This design was run with modified .lib files in place of the original ASAP7 PDK's. Gate delays, capacitances and power were changed (see the excerpt below), so these are not the results of the original ASAP7. The PDK's .lef, .gds and wire RC files are unchanged.

<file path="config.mk">
export PLATFORM = asap7
export DESIGN_NAME = reg_file_wb
export DESIGN_NICKNAME = d
export VERILOG_FILES = /design/src/rtl/reg_file_wb.sv
export SDC_FILE = /design/constraint.sdc
export NUM_CORES = 2
export LEC_CHECK = 0
export BC_NLDM_LIB_FILES = /design/modified/asap7sc7p5t_AO_RVT_FF_nldm_211120.lib /design/modified/asap7sc7p5t_INVBUF_RVT_FF_nldm_220122.lib /design/modified/asap7sc7p5t_OA_RVT_FF_nldm_211120.lib /design/modified/asap7sc7p5t_SIMPLE_RVT_FF_nldm_211120.lib /design/modified/asap7sc7p5t_SEQ_RVT_FF_nldm_220123.lib
export BUFFER_PORTS_ARGS = -buffer_cell BUFx4_ASAP7_75t_R
export CORE_MARGIN = 2.5
export CORE_UTILIZATION = 35
export CORNER = BC
export CTS_CLUSTER_SIZE = 40
export DETAILED_ROUTE_END_ITERATION = 8
export PLACE_DENSITY_LB_ADDON = 0.15
export SETUP_SLACK_MARGIN = 30.0
export SYNTH_ARGS = -nofsm -noshare
export SYNTH_HDL_FRONTEND = slang
export SYNTH_SLANG_ARGS = --single-unit
</file>
<file path="constraint.sdc">
# times in ps, capacitances in fF
create_clock -name clk -period 540 [get_ports clk]
set_input_delay 0 -clock clk [delete_from_list [all_inputs] [get_ports clk]]
set_output_delay 0 -clock clk [all_outputs]
set_load 1 [all_outputs]
</file>
<file path="src/rtl/reg_file_wb.sv">
// 16 x 32-bit register file with a two-stage writeback (capture, then commit),
// combinational read ports and a bypass from the pending writeback stage.
module reg_file_wb (
  input  logic        clk,
  input  logic        rst_f,
  input  logic [3:0]  read_rega,
  input  logic [3:0]  read_regb,
  input  logic [3:0]  write_reg,
  input  logic [31:0] write_data,
  input  logic        rf_we,
  output logic [31:0] rsa,
  output logic [31:0] rsb,
  output logic        wb_pending,
  output logic [15:0] wr_cnt
);

  logic [3:0]  wb_addr_reg;
  logic [31:0] wb_data_reg;
  logic        wb_pending_reg;
  logic [15:0] wr_cnt_reg;
  logic        capture;
  logic [31:0] rf_q [16];

  // R0 writes never enter the pipeline, so they can never commit or count.
  assign capture = rf_we && (write_reg != 4'd0);

  always_ff @(posedge clk) begin
    if (!rst_f) begin
      wb_addr_reg    <= '0;
      wb_data_reg    <= '0;
      wb_pending_reg <= 1'b0;
      wr_cnt_reg     <= '0;
    end else begin
      wb_pending_reg <= capture;
      if (capture) begin
        wb_addr_reg <= write_reg;
        wb_data_reg <= write_data;
      end
      if (wb_pending_reg) begin
        wr_cnt_reg <= wr_cnt_reg + 16'd1;
      end
    end
  end

  assign rf_q[0] = '0;

  genvar gi;
  generate
    for (gi = 1; gi < 16; gi++) begin : g_reg
      logic [31:0] r_reg;

      always_ff @(posedge clk) begin
        if (!rst_f) begin
          r_reg <= '0;
        end else if (wb_pending_reg && (wb_addr_reg == 4'(gi))) begin
          r_reg <= wb_data_reg;
        end
      end

      assign rf_q[gi] = r_reg;
    end
  endgenerate

  // The pending stage holds the newest value, so it wins over the array.
  function automatic logic [31:0] read_port(input logic [3:0] addr);
    logic [31:0] data;
    data = rf_q[addr];
    if (addr == 4'd0) begin
      data = '0;
    end else if (wb_pending_reg && (wb_addr_reg == addr)) begin
      data = wb_data_reg;
    end
    return data;
  endfunction

  assign rsa        = read_port(read_rega);
  assign rsb        = read_port(read_regb);
  assign wb_pending = wb_pending_reg;
  assign wr_cnt     = wr_cnt_reg;

endmodule
</file>
<file path="asap7_excerpts/config.mk">
# Excerpt of asap7/config.mk
# The design's config.mk overrides what is set with ?=.
export DONT_USE_CELLS          = *x1p*_ASAP7* *xp*_ASAP7*
export DONT_USE_CELLS          += SDF* ICG*
export PLACE_DENSITY ?= 0.60
export MIN_ROUTING_LAYER       ?= M2
export MIN_CLK_ROUTING_LAYER   ?= M4
export MAX_ROUTING_LAYER       ?= M7
</file>
<file path="asap7_excerpts/tech.lef">
# Excerpt of asap7/lef/asap7_tech_1x_201209.lef
LAYER M1
  TYPE ROUTING ;
  DIRECTION VERTICAL ;
  PITCH 0.036 ;
  WIDTH 0.018 ;
END M1
LAYER M2
  TYPE ROUTING ;
  DIRECTION HORIZONTAL ;
  WIDTH 0.018 ;
  PITCH 0.045 0.036 ;
END M2
LAYER M3
  TYPE ROUTING ;
  DIRECTION VERTICAL ;
  PITCH 0.036 ;
  WIDTH 0.018 ;
END M3
LAYER M4
  TYPE ROUTING ;
  DIRECTION HORIZONTAL ;
  PITCH 0.048 ;
  WIDTH 0.024 ;
END M4
LAYER M5
  TYPE ROUTING ;
  DIRECTION VERTICAL ;
  PITCH 0.048 ;
  WIDTH 0.024 ;
END M5
LAYER M6
  TYPE ROUTING ;
  DIRECTION HORIZONTAL ;
  PITCH 0.064 ;
  WIDTH 0.032 ;
END M6
LAYER M7
  TYPE ROUTING ;
  DIRECTION VERTICAL ;
  PITCH 0.064 ;
  WIDTH 0.032 ;
  TYPE ROUTING ;
  DIRECTION VERTICAL ;
END M7
# Excerpt of asap7/lef/asap7sc7p5t_28_R_1x_220121a.lef
SITE asap7sc7p5t
  CLASS CORE ;
  SIZE 0.054 BY 0.270 ;
END asap7sc7p5t
</file>
<file path="asap7_excerpts/setRC.tcl">
# Excerpt of asap7/setRC.tcl
# kohm/um and fF/um, for estimates until the routed wires are extracted.
set_layer_rc -layer M2 -resistance 4.62311E-02 -capacitance 1.84542E-01
set_layer_rc -layer M3 -resistance 3.63251E-02 -capacitance 1.53955E-01
set_layer_rc -layer M4 -resistance 2.03083E-02 -capacitance 1.89434E-01
set_layer_rc -layer M5 -resistance 1.93005E-02 -capacitance 1.71593E-01
set_layer_rc -layer M6 -resistance 1.18619E-02 -capacitance 1.76146E-01
set_layer_rc -layer M7 -resistance 1.25311E-02 -capacitance 1.47030E-01
set_wire_rc -signal -resistance 3.23151E-02 -capacitance 1.73323E-01
set_wire_rc -clock -resistance 5.13971E-02 -capacitance 1.44549E-01
</file>
<file path="asap7_excerpts/modified/cells.lib">
/* modified .lib: these are not the original PDK's values */
/* Excerpt of the modified library that the flow read. It holds, for a selection of cell families,
   the type with the most instances after synthesis. Some cells of the worst setup path after
   synthesis are included. Some of that path's arcs have their delay table, with only the index
   points near the path's slews and loads. Further tables are examples, with their first few index
   points only. Units and nominal conditions, the same in each file, are given once. Everything else
   is left out. */
/* /design/modified/asap7sc7p5t_AO_RVT_FF_nldm_211120.lib (modified) */
library (asap7sc7p5t_AO_RVT_FF_nldm_211120) {
  delay_model : table_lookup;
  capacitive_load_unit (1,ff);
  leakage_power_unit : "1pW";
  time_unit : "1ps";
  voltage_unit : "1V";
  nom_voltage : 0.77;
  lu_table_template (delay_template_7x7_x1) {
    variable_1 : input_net_transition;
    variable_2 : total_output_net_capacitance;
  }
  cell (AO21x1_ASAP7_75t_R) {
    area : 0.08748;
    leakage_power () {
      value : 155.829;
    }
    pin (Y) {
      direction : output;
      function : "(A1 * A2) + (B)";
      timing () {
        related_pin : "A1";
        timing_sense : positive_unate;
        timing_type : combinational;
        cell_rise (delay_template_7x7_x1) {
          index_1 ("5, 10");
          index_2 ("0.72, 1.44, 2.88");
          values ( \
            "10.2136, 12.0977, 15.4726", \
            "10.9408, 12.8281, 16.1984" \
          );
        }
      }
    }
    pin (A1) {
      direction : input;
      capacitance : 0.551807;
    }
    pin (A2) {
      direction : input;
      capacitance : 0.564414;
    }
    pin (B) {
      direction : input;
      capacitance : 0.564672;
    }
  }
}
/* /design/modified/asap7sc7p5t_INVBUF_RVT_FF_nldm_220122.lib (modified) */
library (asap7sc7p5t_INVBUF_RVT_FF_nldm_211120) {
  lu_table_template (delay_template_7x7_x1) {
    variable_1 : input_net_transition;
    variable_2 : total_output_net_capacitance;
  }
  cell (BUFx2_ASAP7_75t_R) {
    area : 0.0729;
    leakage_power () {
      value : 241.801;
    }
    pin (Y) {
      direction : output;
      function : "A";
    }
    pin (A) {
      direction : input;
      capacitance : 0.427011;
    }
  }
  cell (BUFx6f_ASAP7_75t_R) {
    area : 0.1458;
    pin (Y) {
      direction : output;
      function : "A";
      timing () {
        related_pin : "A";
        timing_sense : positive_unate;
        timing_type : combinational;
        cell_fall (delay_template_7x7_x1) {
          index_1 ("5, 10, 20, 40");
          index_2 ("5.76, 11.52");
          values ( \
            "14.7552, 17.7974", \
            "16.6324, 19.697", \
            "20.074, 23.0825", \
            "25.0749, 28.2229" \
          );
        }
      }
    }
    pin (A) {
      direction : input;
      capacitance : 0.986538;
    }
  }
  cell (INVx1_ASAP7_75t_R) {
    area : 0.04374;
    leakage_power () {
      value : 88.7161;
    }
    pin (Y) {
      direction : output;
      function : "!A";
      timing () {
        related_pin : "A";
        timing_sense : negative_unate;
        timing_type : combinational;
        cell_rise (delay_template_7x7_x1) {
          index_1 ("5, 10");
          index_2 ("0.72, 1.44, 2.88");
          values ( \
            "3.1918, 4.40543, 6.78193", \
            "4.1001, 5.43889, 7.80468" \
          );
        }
      }
    }
    pin (A) {
      direction : input;
      capacitance : 0.731576;
    }
  }
}
/* /design/modified/asap7sc7p5t_OA_RVT_FF_nldm_211120.lib (modified) */
library (asap7sc7p5t_OA_RVT_FF_nldm_211120) {
  lu_table_template (delay_template_7x7_x1) {
    variable_1 : input_net_transition;
    variable_2 : total_output_net_capacitance;
  }
  power_lut_template (power_template_7x7_x1) {
    variable_1 : input_transition_time;
    variable_2 : total_output_net_capacitance;
  }
  cell (OA211x2_ASAP7_75t_R) {
    area : 0.11664;
    leakage_power () {
      value : 219.74;
    }
    pin (Y) {
      direction : output;
      function : "(A1 * B * C) + (A2 * B * C)";
      timing () {
        related_pin : "A1";
        timing_sense : positive_unate;
        timing_type : combinational;
        cell_rise (delay_template_7x7_x1) {
          index_1 ("5, 10");
          index_2 ("1.44, 2.88, 5.76");
          values ( \
            "17.4231, 20.0191, 24.3068", \
            "18.7008, 21.2108, 25.5191" \
          );
        }
      }
      internal_power () {
        related_pin : "C";
        when : "(!A1 * A2 * B)";
        rise_power (power_template_7x7_x1) {
          index_1 ("5, 10");
          index_2 ("1.44, 2.88, 5.76");
          values ( \
            "0.338619, 0.347472, 0.361096", \
            "0.335479, 0.344032, 0.357774" \
          );
        }
      }
    }
    pin (A1) {
      direction : input;
      capacitance : 0.416698;
    }
    pin (A2) {
      direction : input;
      capacitance : 0.439223;
    }
    pin (B) {
      direction : input;
      capacitance : 0.336503;
    }
    pin (C) {
      direction : input;
      capacitance : 0.344391;
    }
  }
}
/* /design/modified/asap7sc7p5t_SIMPLE_RVT_FF_nldm_211120.lib (modified) */
library (asap7sc7p5t_SIMPLE_RVT_FF_nldm_250407) {
  lu_table_template (delay_template_7x7) {
    variable_1 : input_net_transition;
    variable_2 : total_output_net_capacitance;
  }
  power_lut_template (power_template_7x7) {
    variable_1 : input_transition_time;
    variable_2 : total_output_net_capacitance;
  }
  cell (AND2x2_ASAP7_75t_R) {
    area : 0.08748;
    cell_leakage_power : 165.415;
    leakage_power () {
      value : 165.415;
    }
    pin (Y) {
      direction : output;
      function : "(A * B)";
      timing () {
        related_pin : "B";
        timing_sense : positive_unate;
        timing_type : combinational;
        cell_rise (delay_template_7x7) {
          index_1 ("5, 10");
          index_2 ("1.44, 2.88");
          values ( \
            "13.9705, 16.3814", \
            "15.3671, 17.7676" \
          );
        }
      }
    }
    pin (A) {
      direction : input;
      capacitance : 0.469387;
    }
    pin (B) {
      direction : input;
      capacitance : 0.478919;
    }
  }
  cell (NAND2x1_ASAP7_75t_R) {
    area : 0.08748;
    cell_leakage_power : 166.492;
    leakage_power () {
      value : 166.492;
    }
    pin (Y) {
      direction : output;
      function : "(!A) + (!B)";
      timing () {
        related_pin : "A";
        timing_sense : negative_unate;
        timing_type : combinational;
        cell_rise (delay_template_7x7) {
          index_1 ("5, 10");
          index_2 ("0.72, 1.44");
          values ( \
            "5.11826, 6.43975", \
            "6.20003, 7.52941" \
          );
        }
      }
      internal_power () {
        related_pin : "B";
        rise_power (power_template_7x7) {
          index_1 ("5, 10");
          index_2 ("0.72, 1.44, 2.88");
          values ( \
            "0.295251, 0.322805, 0.348016", \
            "0.269286, 0.293192, 0.320998" \
          );
        }
      }
    }
    pin (A) {
      direction : input;
      capacitance : 0.852394;
    }
    pin (B) {
      direction : input;
      capacitance : 0.853634;
    }
  }
  cell (NOR2x1_ASAP7_75t_R) {
    area : 0.08748;
    cell_leakage_power : 71.103;
    leakage_power () {
      value : 71.103;
    }
    pin (Y) {
      direction : output;
      function : "(!A * !B)";
      timing () {
        related_pin : "A";
        timing_sense : negative_unate;
        timing_type : combinational;
        cell_rise (delay_template_7x7) {
          index_1 ("5, 10");
          index_2 ("0.72, 1.44, 2.88");
          values ( \
            "7.96274, 10.1797, 14.5158", \
            "9.39302, 11.6807, 16.0385" \
          );
        }
      }
    }
    pin (A) {
      direction : input;
      capacitance : 0.947813;
    }
    pin (B) {
      direction : input;
      capacitance : 0.960645;
    }
  }
  cell (OR3x1_ASAP7_75t_R) {
    area : 0.08748;
    cell_leakage_power : 91.7364;
    leakage_power () {
      value : 91.7364;
    }
    pin (Y) {
      direction : output;
      function : "(A) + (B) + (C)";
    }
    pin (A) {
      direction : input;
      capacitance : 0.647158;
    }
    pin (B) {
      direction : input;
      capacitance : 0.607055;
    }
    pin (C) {
      direction : input;
      capacitance : 0.639805;
    }
  }
  cell (OR5x1_ASAP7_75t_R) {
    area : 0.11664;
    pin (Y) {
      direction : output;
      function : "(A) + (B) + (C) + (D) + (E)";
      timing () {
        related_pin : "A";
        timing_sense : positive_unate;
        timing_type : combinational;
        cell_fall (delay_template_7x7) {
          index_1 ("10, 20");
          index_2 ("1.44, 2.88, 5.76");
          values ( \
            "21.7515, 25.6145, 31.9933", \
            "23.6333, 27.488, 33.8638" \
          );
        }
      }
      timing () {
        related_pin : "E";
        timing_sense : positive_unate;
        timing_type : combinational;
        cell_fall (delay_template_7x7) {
          index_1 ("5, 10, 20");
          index_2 ("0.72, 1.44, 2.88");
          values ( \
            "23.6312, 26.0125, 29.8762", \
            "24.2579, 26.6333, 30.5052", \
            "25.3487, 27.726, 31.5925" \
          );
        }
      }
    }
    pin (A) {
      direction : input;
      capacitance : 0.561667;
    }
    pin (B) {
      direction : input;
      capacitance : 0.517253;
    }
    pin (C) {
      direction : input;
      capacitance : 0.515269;
    }
    pin (D) {
      direction : input;
      capacitance : 0.515671;
    }
    pin (E) {
      direction : input;
      capacitance : 0.556033;
    }
  }
  cell (XNOR2x2_ASAP7_75t_R) {
    area : 0.16038;
    cell_leakage_power : 213.024;
    leakage_power () {
      value : 213.024;
    }
    pin (Y) {
      direction : output;
      function : "(A * B) + (!A * !B)";
      timing () {
        related_pin : "B";
        timing_sense : non_unate;
        timing_type : combinational;
        cell_rise (delay_template_7x7) {
          index_1 ("10, 20");
          index_2 ("1.44, 2.88");
          values ( \
            "15.6586, 17.2902", \
            "17.5553, 19.1858" \
          );
        }
      }
    }
    pin (A) {
      direction : input;
      capacitance : 0.85497;
    }
    pin (B) {
      direction : input;
      capacitance : 0.801329;
    }
  }
}
/* /design/modified/asap7sc7p5t_SEQ_RVT_FF_nldm_220123.lib (modified) */
library (asap7sc7p5t_SEQ_RVT_FF_nldm_220123) {
  lu_table_template (delay_template_7x7) {
    variable_1 : input_net_transition;
    variable_2 : total_output_net_capacitance;
  }
  power_lut_template (passive_power_template_7x1) {
    variable_1 : input_transition_time;
  }
  cell (DFFHQNx1_ASAP7_75t_R) {
    area : 0.2916;
    leakage_power () {
      value : 364.689;
    }
    pin (QN) {
      direction : output;
      function : "IQN";
      timing () {
        related_pin : "CLK";
        timing_sense : non_unate;
        timing_type : rising_edge;
        cell_fall (delay_template_7x7) {
          index_1 ("5, 10");
          index_2 ("0.72, 1.44, 2.88");
          values ( \
            "37.0541, 41.1574, 47.8003", \
            "38.8079, 42.9147, 49.5592" \
          );
        }
      }
    }
    pin (CLK) {
      direction : input;
      capacitance : 0.52723;
      internal_power () {
        when : "(!D * !QN)";
        fall_power (passive_power_template_7x1) {
          index_1 ("5, 10, 20");
          values ( \
            "0.905123, 0.897817, 0.891314" \
          );
        }
      }
    }
    pin (D) {
      direction : input;
      capacitance : 0.627563;
    }
    ff (IQN,IQNN) {
      clocked_on : "CLK";
      next_state : "!D";
    }
  }
}
</file>
# results with the modified .lib
Word level (Yosys, flattened, before mapping)

Index checks and enable logic that the tools add are counted.

Add/subtract/negate cells: 1
Order comparisons: 2
Equality and inequality tests: 17
Muxes and demuxes: 10
Bitwise logic cells: 2
Reductions and logical operators: 21

Operator list:

| kind                  | number |
|---|---|
| $bmux 32 s4           | 2 |
| $mux 32               | 8 |
| $eq 4x4->1 const B    | 8 |
| $logic_and 1x1->1     | 18 |
| $add 16x1->16 const B | 1 |
| $eq 4x3->1 const B    | 4 |
| $ge 5x5->1 const B    | 2 |
| $not 4->5             | 2 |
| $eq 4x2->1 const B    | 2 |
| $eq 4x4->1            | 2 |
| $logic_not 4->1       | 2 |
| $eq 4x1->1 const B    | 1 |
| $reduce_bool 4->1     | 1 |

Register bits: 533
Input port bits: 47
Output and inout port bits: 81
Logic and storage cells: 72

Logic depth before layout (Yosys ltp)

Depth in word-level cells: 6
Gate-level depth with buffers: 9
Gate-level depth less buffers: 5

Worst setup path before layout

OpenSTA, ideal clock, no wires.

Kind: flip-flop to flip-flop
From: reg wb_pending_reg (netlist: wb_pending)
To: reg wr_cnt_reg[15] (netlist: wr_cnt[15])
Arrival time: 185.2 ps
Required time: 522.7 ps
Path slack: 337.5 ps
Stages on the path, launching flop included: 8
Path buffers: 2
Period minus slack after synthesis: 202.5 ps
Cell sequence: DFFHQNx1 -> BUFx6f -> OR5x1 -> OR5x1 -> BUFx6f -> OR5x1 -> XNOR2x2 -> AND2x2

RTL lines:

| item                     | line | RTL |
|---|---|---|
| start: declaration       | 19   | `logic wb_pending_reg;` |
| start signal: assignment | 34   | `wb_pending_reg <= capture;` |
| end signal: assignment   | 40   | `wr_cnt_reg <= wr_cnt_reg + 16'd1;` |
| end: declaration         | 20   | `logic [15:0] wr_cnt_reg;` |

Final worst setup path

From: reg wb_addr_reg[2]
To: out rsa[31]

Cells in the longest elaborated chain, start to end: 4

RTL lines:

| item                     | line | RTL |
|---|---|---|
| start: declaration       | 17   | `logic [3:0] wb_addr_reg;` |
| start signal: assignment | 36   | `wb_addr_reg <= write_reg;` |
| $eq 4x4->1               | 70   | `end else if (wb_pending_reg && (wb_addr_reg == addr)) begin` |
| $logic_and 1x1->1        | 70   |  |
| $mux 32                  | 70   |  |
| $mux 32                  | 68   | `if (addr == 4'd0) begin` |
| end: declaration         | 11   | `output logic [31:0] rsa,` |

No other way between the ends.

The excerpt's cells in the synthesized netlist

Instances and area:

| library cell     | number | area of all instances (um^2) |
|---|---|---|
| BUFx2            | 844    | 61.528 |
| OA211x2          | 843    | 98.328 |
| NAND2x1          | 816    | 71.384 |
| DFFHQNx1         | 533    | 155.423 |
| INVx1            | 455    | 19.902 |
| AO21x1           | 166    | 14.522 |
| OR3x1            | 95     | 8.311 |
| AND2x2           | 82     | 7.173 |
| NOR2x1           | 82     | 7.173 |
| BUFx6f           | 15     | 2.187 |
| XNOR2x2          | 10     | 1.604 |
| OR5x1            | 5      | 0.583 |
| other types (22) | 485    | 59.982 |
| all cells        | 4431   | 508.098 |

Worst setup path after synthesis, arc by arc

OpenSTA, ideal clock, no wires.

Kind: flip-flop to flip-flop
Launch clock arrival: 0.0 ps

Arcs:

| library cell | arc     | edge in and out | input slew (ps) | load capacitance (fF) | cell delay (ps) |
|---|---|---|---|---|---|
| DFFHQNx1     | CLK->QN | rise->fall      | 0.0             | 1.93                  | 41.7 |
| BUFx6f       | A->Y    | fall->fall      | 22.8            | 6.43                  | 21.1 |
| OR5x1        | A->Y    | fall->fall      | 10.4            | 3.25                  | 26.5 |
| OR5x1        | E->Y    | fall->fall      | 18.4            | 0.98                  | 26.0 |
| BUFx6f       | A->Y    | fall->fall      | 9.8             | 6.16                  | 16.8 |
| OR5x1        | E->Y    | fall->fall      | 9.6             | 1.25                  | 26.0 |
| XNOR2x2      | B->Y    | fall->rise      | 10.8            | 0.48                  | 14.7 |
| AND2x2       | B->Y    | rise->rise      | 4.4             | 0.63                  | 12.4 |

Arrival time: 185.2 ps
Required time: 522.7 ps
Path slack: 337.5 ps

# results with the modified .lib
==> results.cfg <==
[status]
status = finished, final reports clean

[sta]
holdWs_ps = 5.60
drv_slew = 0
fmax_ghz = 2.48
maxSlewHeadroom = 0.0104
fin_crit_ps = 403
worstMarginPinSlew_ps = 317
layout_setup_ws_ps = 137
clock_skew_ps = 6.59
hold_viol = 0
setup_tns_ps = 0
setup_violations = 0
rsz0062_at_grt = no
period_share = 0.746

[finish]
largest_reg_flops = 480
area_delta_synth_final_pct = -2.51
final_area_um2 = 495
fin_nets = 3935
diodes = 0
final_layout_size_suffix_gt1_frac = 0.407

[worst_setup_path]
path_cells = XNOR2x2 > OR4x1 > NOR2x1 > BUFx3 > AND2x2 > OA21x2 > BUFx4
start_kind = flip-flop
r2r_slack_ps = 231
cp_slowest_cell = NOR2x1
cp-end-kind = primary output
worstPathMaxFanout = 18
path_class = flip-flop to primary output
cp.required_ps = 540
worstPathArrival_ps = 403
cp_slowest_stage_delay_ps = 85

[synth]
ys_ff_latch = 533
yosysMostFrequentCell = BUFx2
yosysTopAreaCellShare = 0.306
synth_warnings = 1
syn_avg_cell_area_um2 = 0.115
synth.area.top_cells = DFFHQNx1 (31%), OA211x2 (19%), NAND2x1 (14%)
netlist_top_cells_count = BUFx2 (844), OA211x2 (843), NAND2x1 (816), DFFHQNx1 (533), INVx1 (455)
syn_area_um2 = 508
synthesis.nets = 4478
ys.flop_type = DFFHQNx1
synthArstFlopShare = 0
synth_top_cell_by_area = DFFHQNx1
netlist_instances = 4431
ys_seq_area_frac = 0.306
synth_cell_types = 34

[clocking]
clockBufferDepth = 3
cts_made_buffers = 39
clock_latency_ps = 80
cts_max_level = 2
clk_pin_slew_ps = 13
cts.repair.resized = 0
cts_tree = done
clock-root-buffer = BUFx8
cts.sinks = 533

[placement]
placedInstanceArea_um2 = 466
gp_congestion = 0.565
dp_hpwl_um = 9540
post-place-ws_ps = 213
io_buffer_count = 127

[drt]
drcViolationCount = 0
num_vias = 37700
wl_per_cell_um = 3.89
first_iter_violations = 1321
routed_wl_um = 16600
dr.pass1.iters = 4
vias_per_cell = 8.85
final_antenna_net_count = 0

[die]
die_x_um = 43.1
io_pins = 128
rows = 140
start_util = 0.354
die_h_um = 43.1
die-area_mm2 = 0.00186
coreArea_mm2 = 0.00144

[grt]
grt_usage = 0.102
grt_pass1_wl_um = 22500
grt_pass1_vias = 31000
top_usage_layer = M2
grt_use_m2 = 0.243
use_m4 = 0.0239
use_m3 = 0.212
grt_overflow = 0
grt_max_degree = 146

[power_and_ir_drop]
leakagePower_uw = 0.759
total_power_uw = 4300
p_per_area_mw_per_mm2 = 8680
ir_drop_mv = 5.41

[flow_run]
maxCapViolCount = 0

[hold_path]
hp-class = input pin to flip-flop
-- report_power, final --
group / internal, µW / switching (µW) / leakage (µW)
clock: 1130 / 575 / 0.0442
sequential: 1890 / 39.2 / 0.212
combinational: 399 / 268 / 0.502
total: 3420 / 882 / 0.759
-- cells in the final DEF (no fill, tap or decap), types with 3 or more instances in the layout --
cell,instances
OA222x2,22
OA33x2,11
OR4x1,7
BUFx6f,13
BUFx4,124
OA31x2,31
NOR2x1,82
AND2x2,82
AND3x1,65
OR2x2,7
INVx2,3
BUFx3,30
DFFHQNx1,533
BUFx5,12
AO31x2,23
XNOR2x2,10
AO221x1,58
OR5x1,5
NAND2x1,816
AO21x1,166
INVx1,455
AND3x2,5
AOI21x1,8
OA211x2,843
OR3x1,95
AOI22x1,21
OA21x2,128
BUFx2,187
OAI21x1,5
BUFx12,9
BUFx16f,37
BUFx8,6
-- cells by family after synthesis --
kind of cell | after synthesis | share of synthesized area
simple gates | 1171 | 0.202
xor+xnor | 11 | 0.00347
compound gates | 1319 | 0.309
buf+inv | 1397 | 0.179
flops | 533 | 0.306
-- metal layers --
metal  part of all wire  wire length (µm)
M4                0.076              1270
M6              0.00048                 8
M2                 0.41              6870
M7                    0                 0
M5                0.019               323
M3                 0.49              8120
-- cell type report --
class	count	area, µm²
clock buffers	62	15.9
clock inverters	4	0.262
fillers	6930	942
inverters	456	20.0
multi-input cells	2501	262
flip-flops and latches	533	155
well taps	351	10.2
repair buffers	357	31.6
-- critical path: cells and delay by family (launching register included) --
kind	cells	cell delay [ps]
compound gates	1	13
xor+xnor	1	24
buf+inv	2	70
simple gates	3	133
flops	1	73
-- per-stage QoR --
step,std cells,util
after floorplan,4431,-
after global placement,4009,0.324
after detailed placement,4011,0.324
after CTS,4263,0.345
after global routing,4264,0.345
final,4264,0.345
-- final timing paths --
kind | from | endpoint | cells past startpoint
worst min-delay path | rst_f | g_reg[6].r_reg[27] | 5
worst max-delay path | wb_addr_reg[2] | rsa[31] | 7
worst min register to register | wr_cnt[7] | wr_cnt[7] | 2
worst max register to register | wb_pending | g_reg[1].r_reg[25] | 4
-- what timing repair did --
action                     4_1_cts  5_1_grt
setup endpoints to repair        0        0
setup buffers                    0        0
hold endpoints to repair       153        3
hold buffers                   186        1
Note: power is estimated with default switching activity, not from simulation.
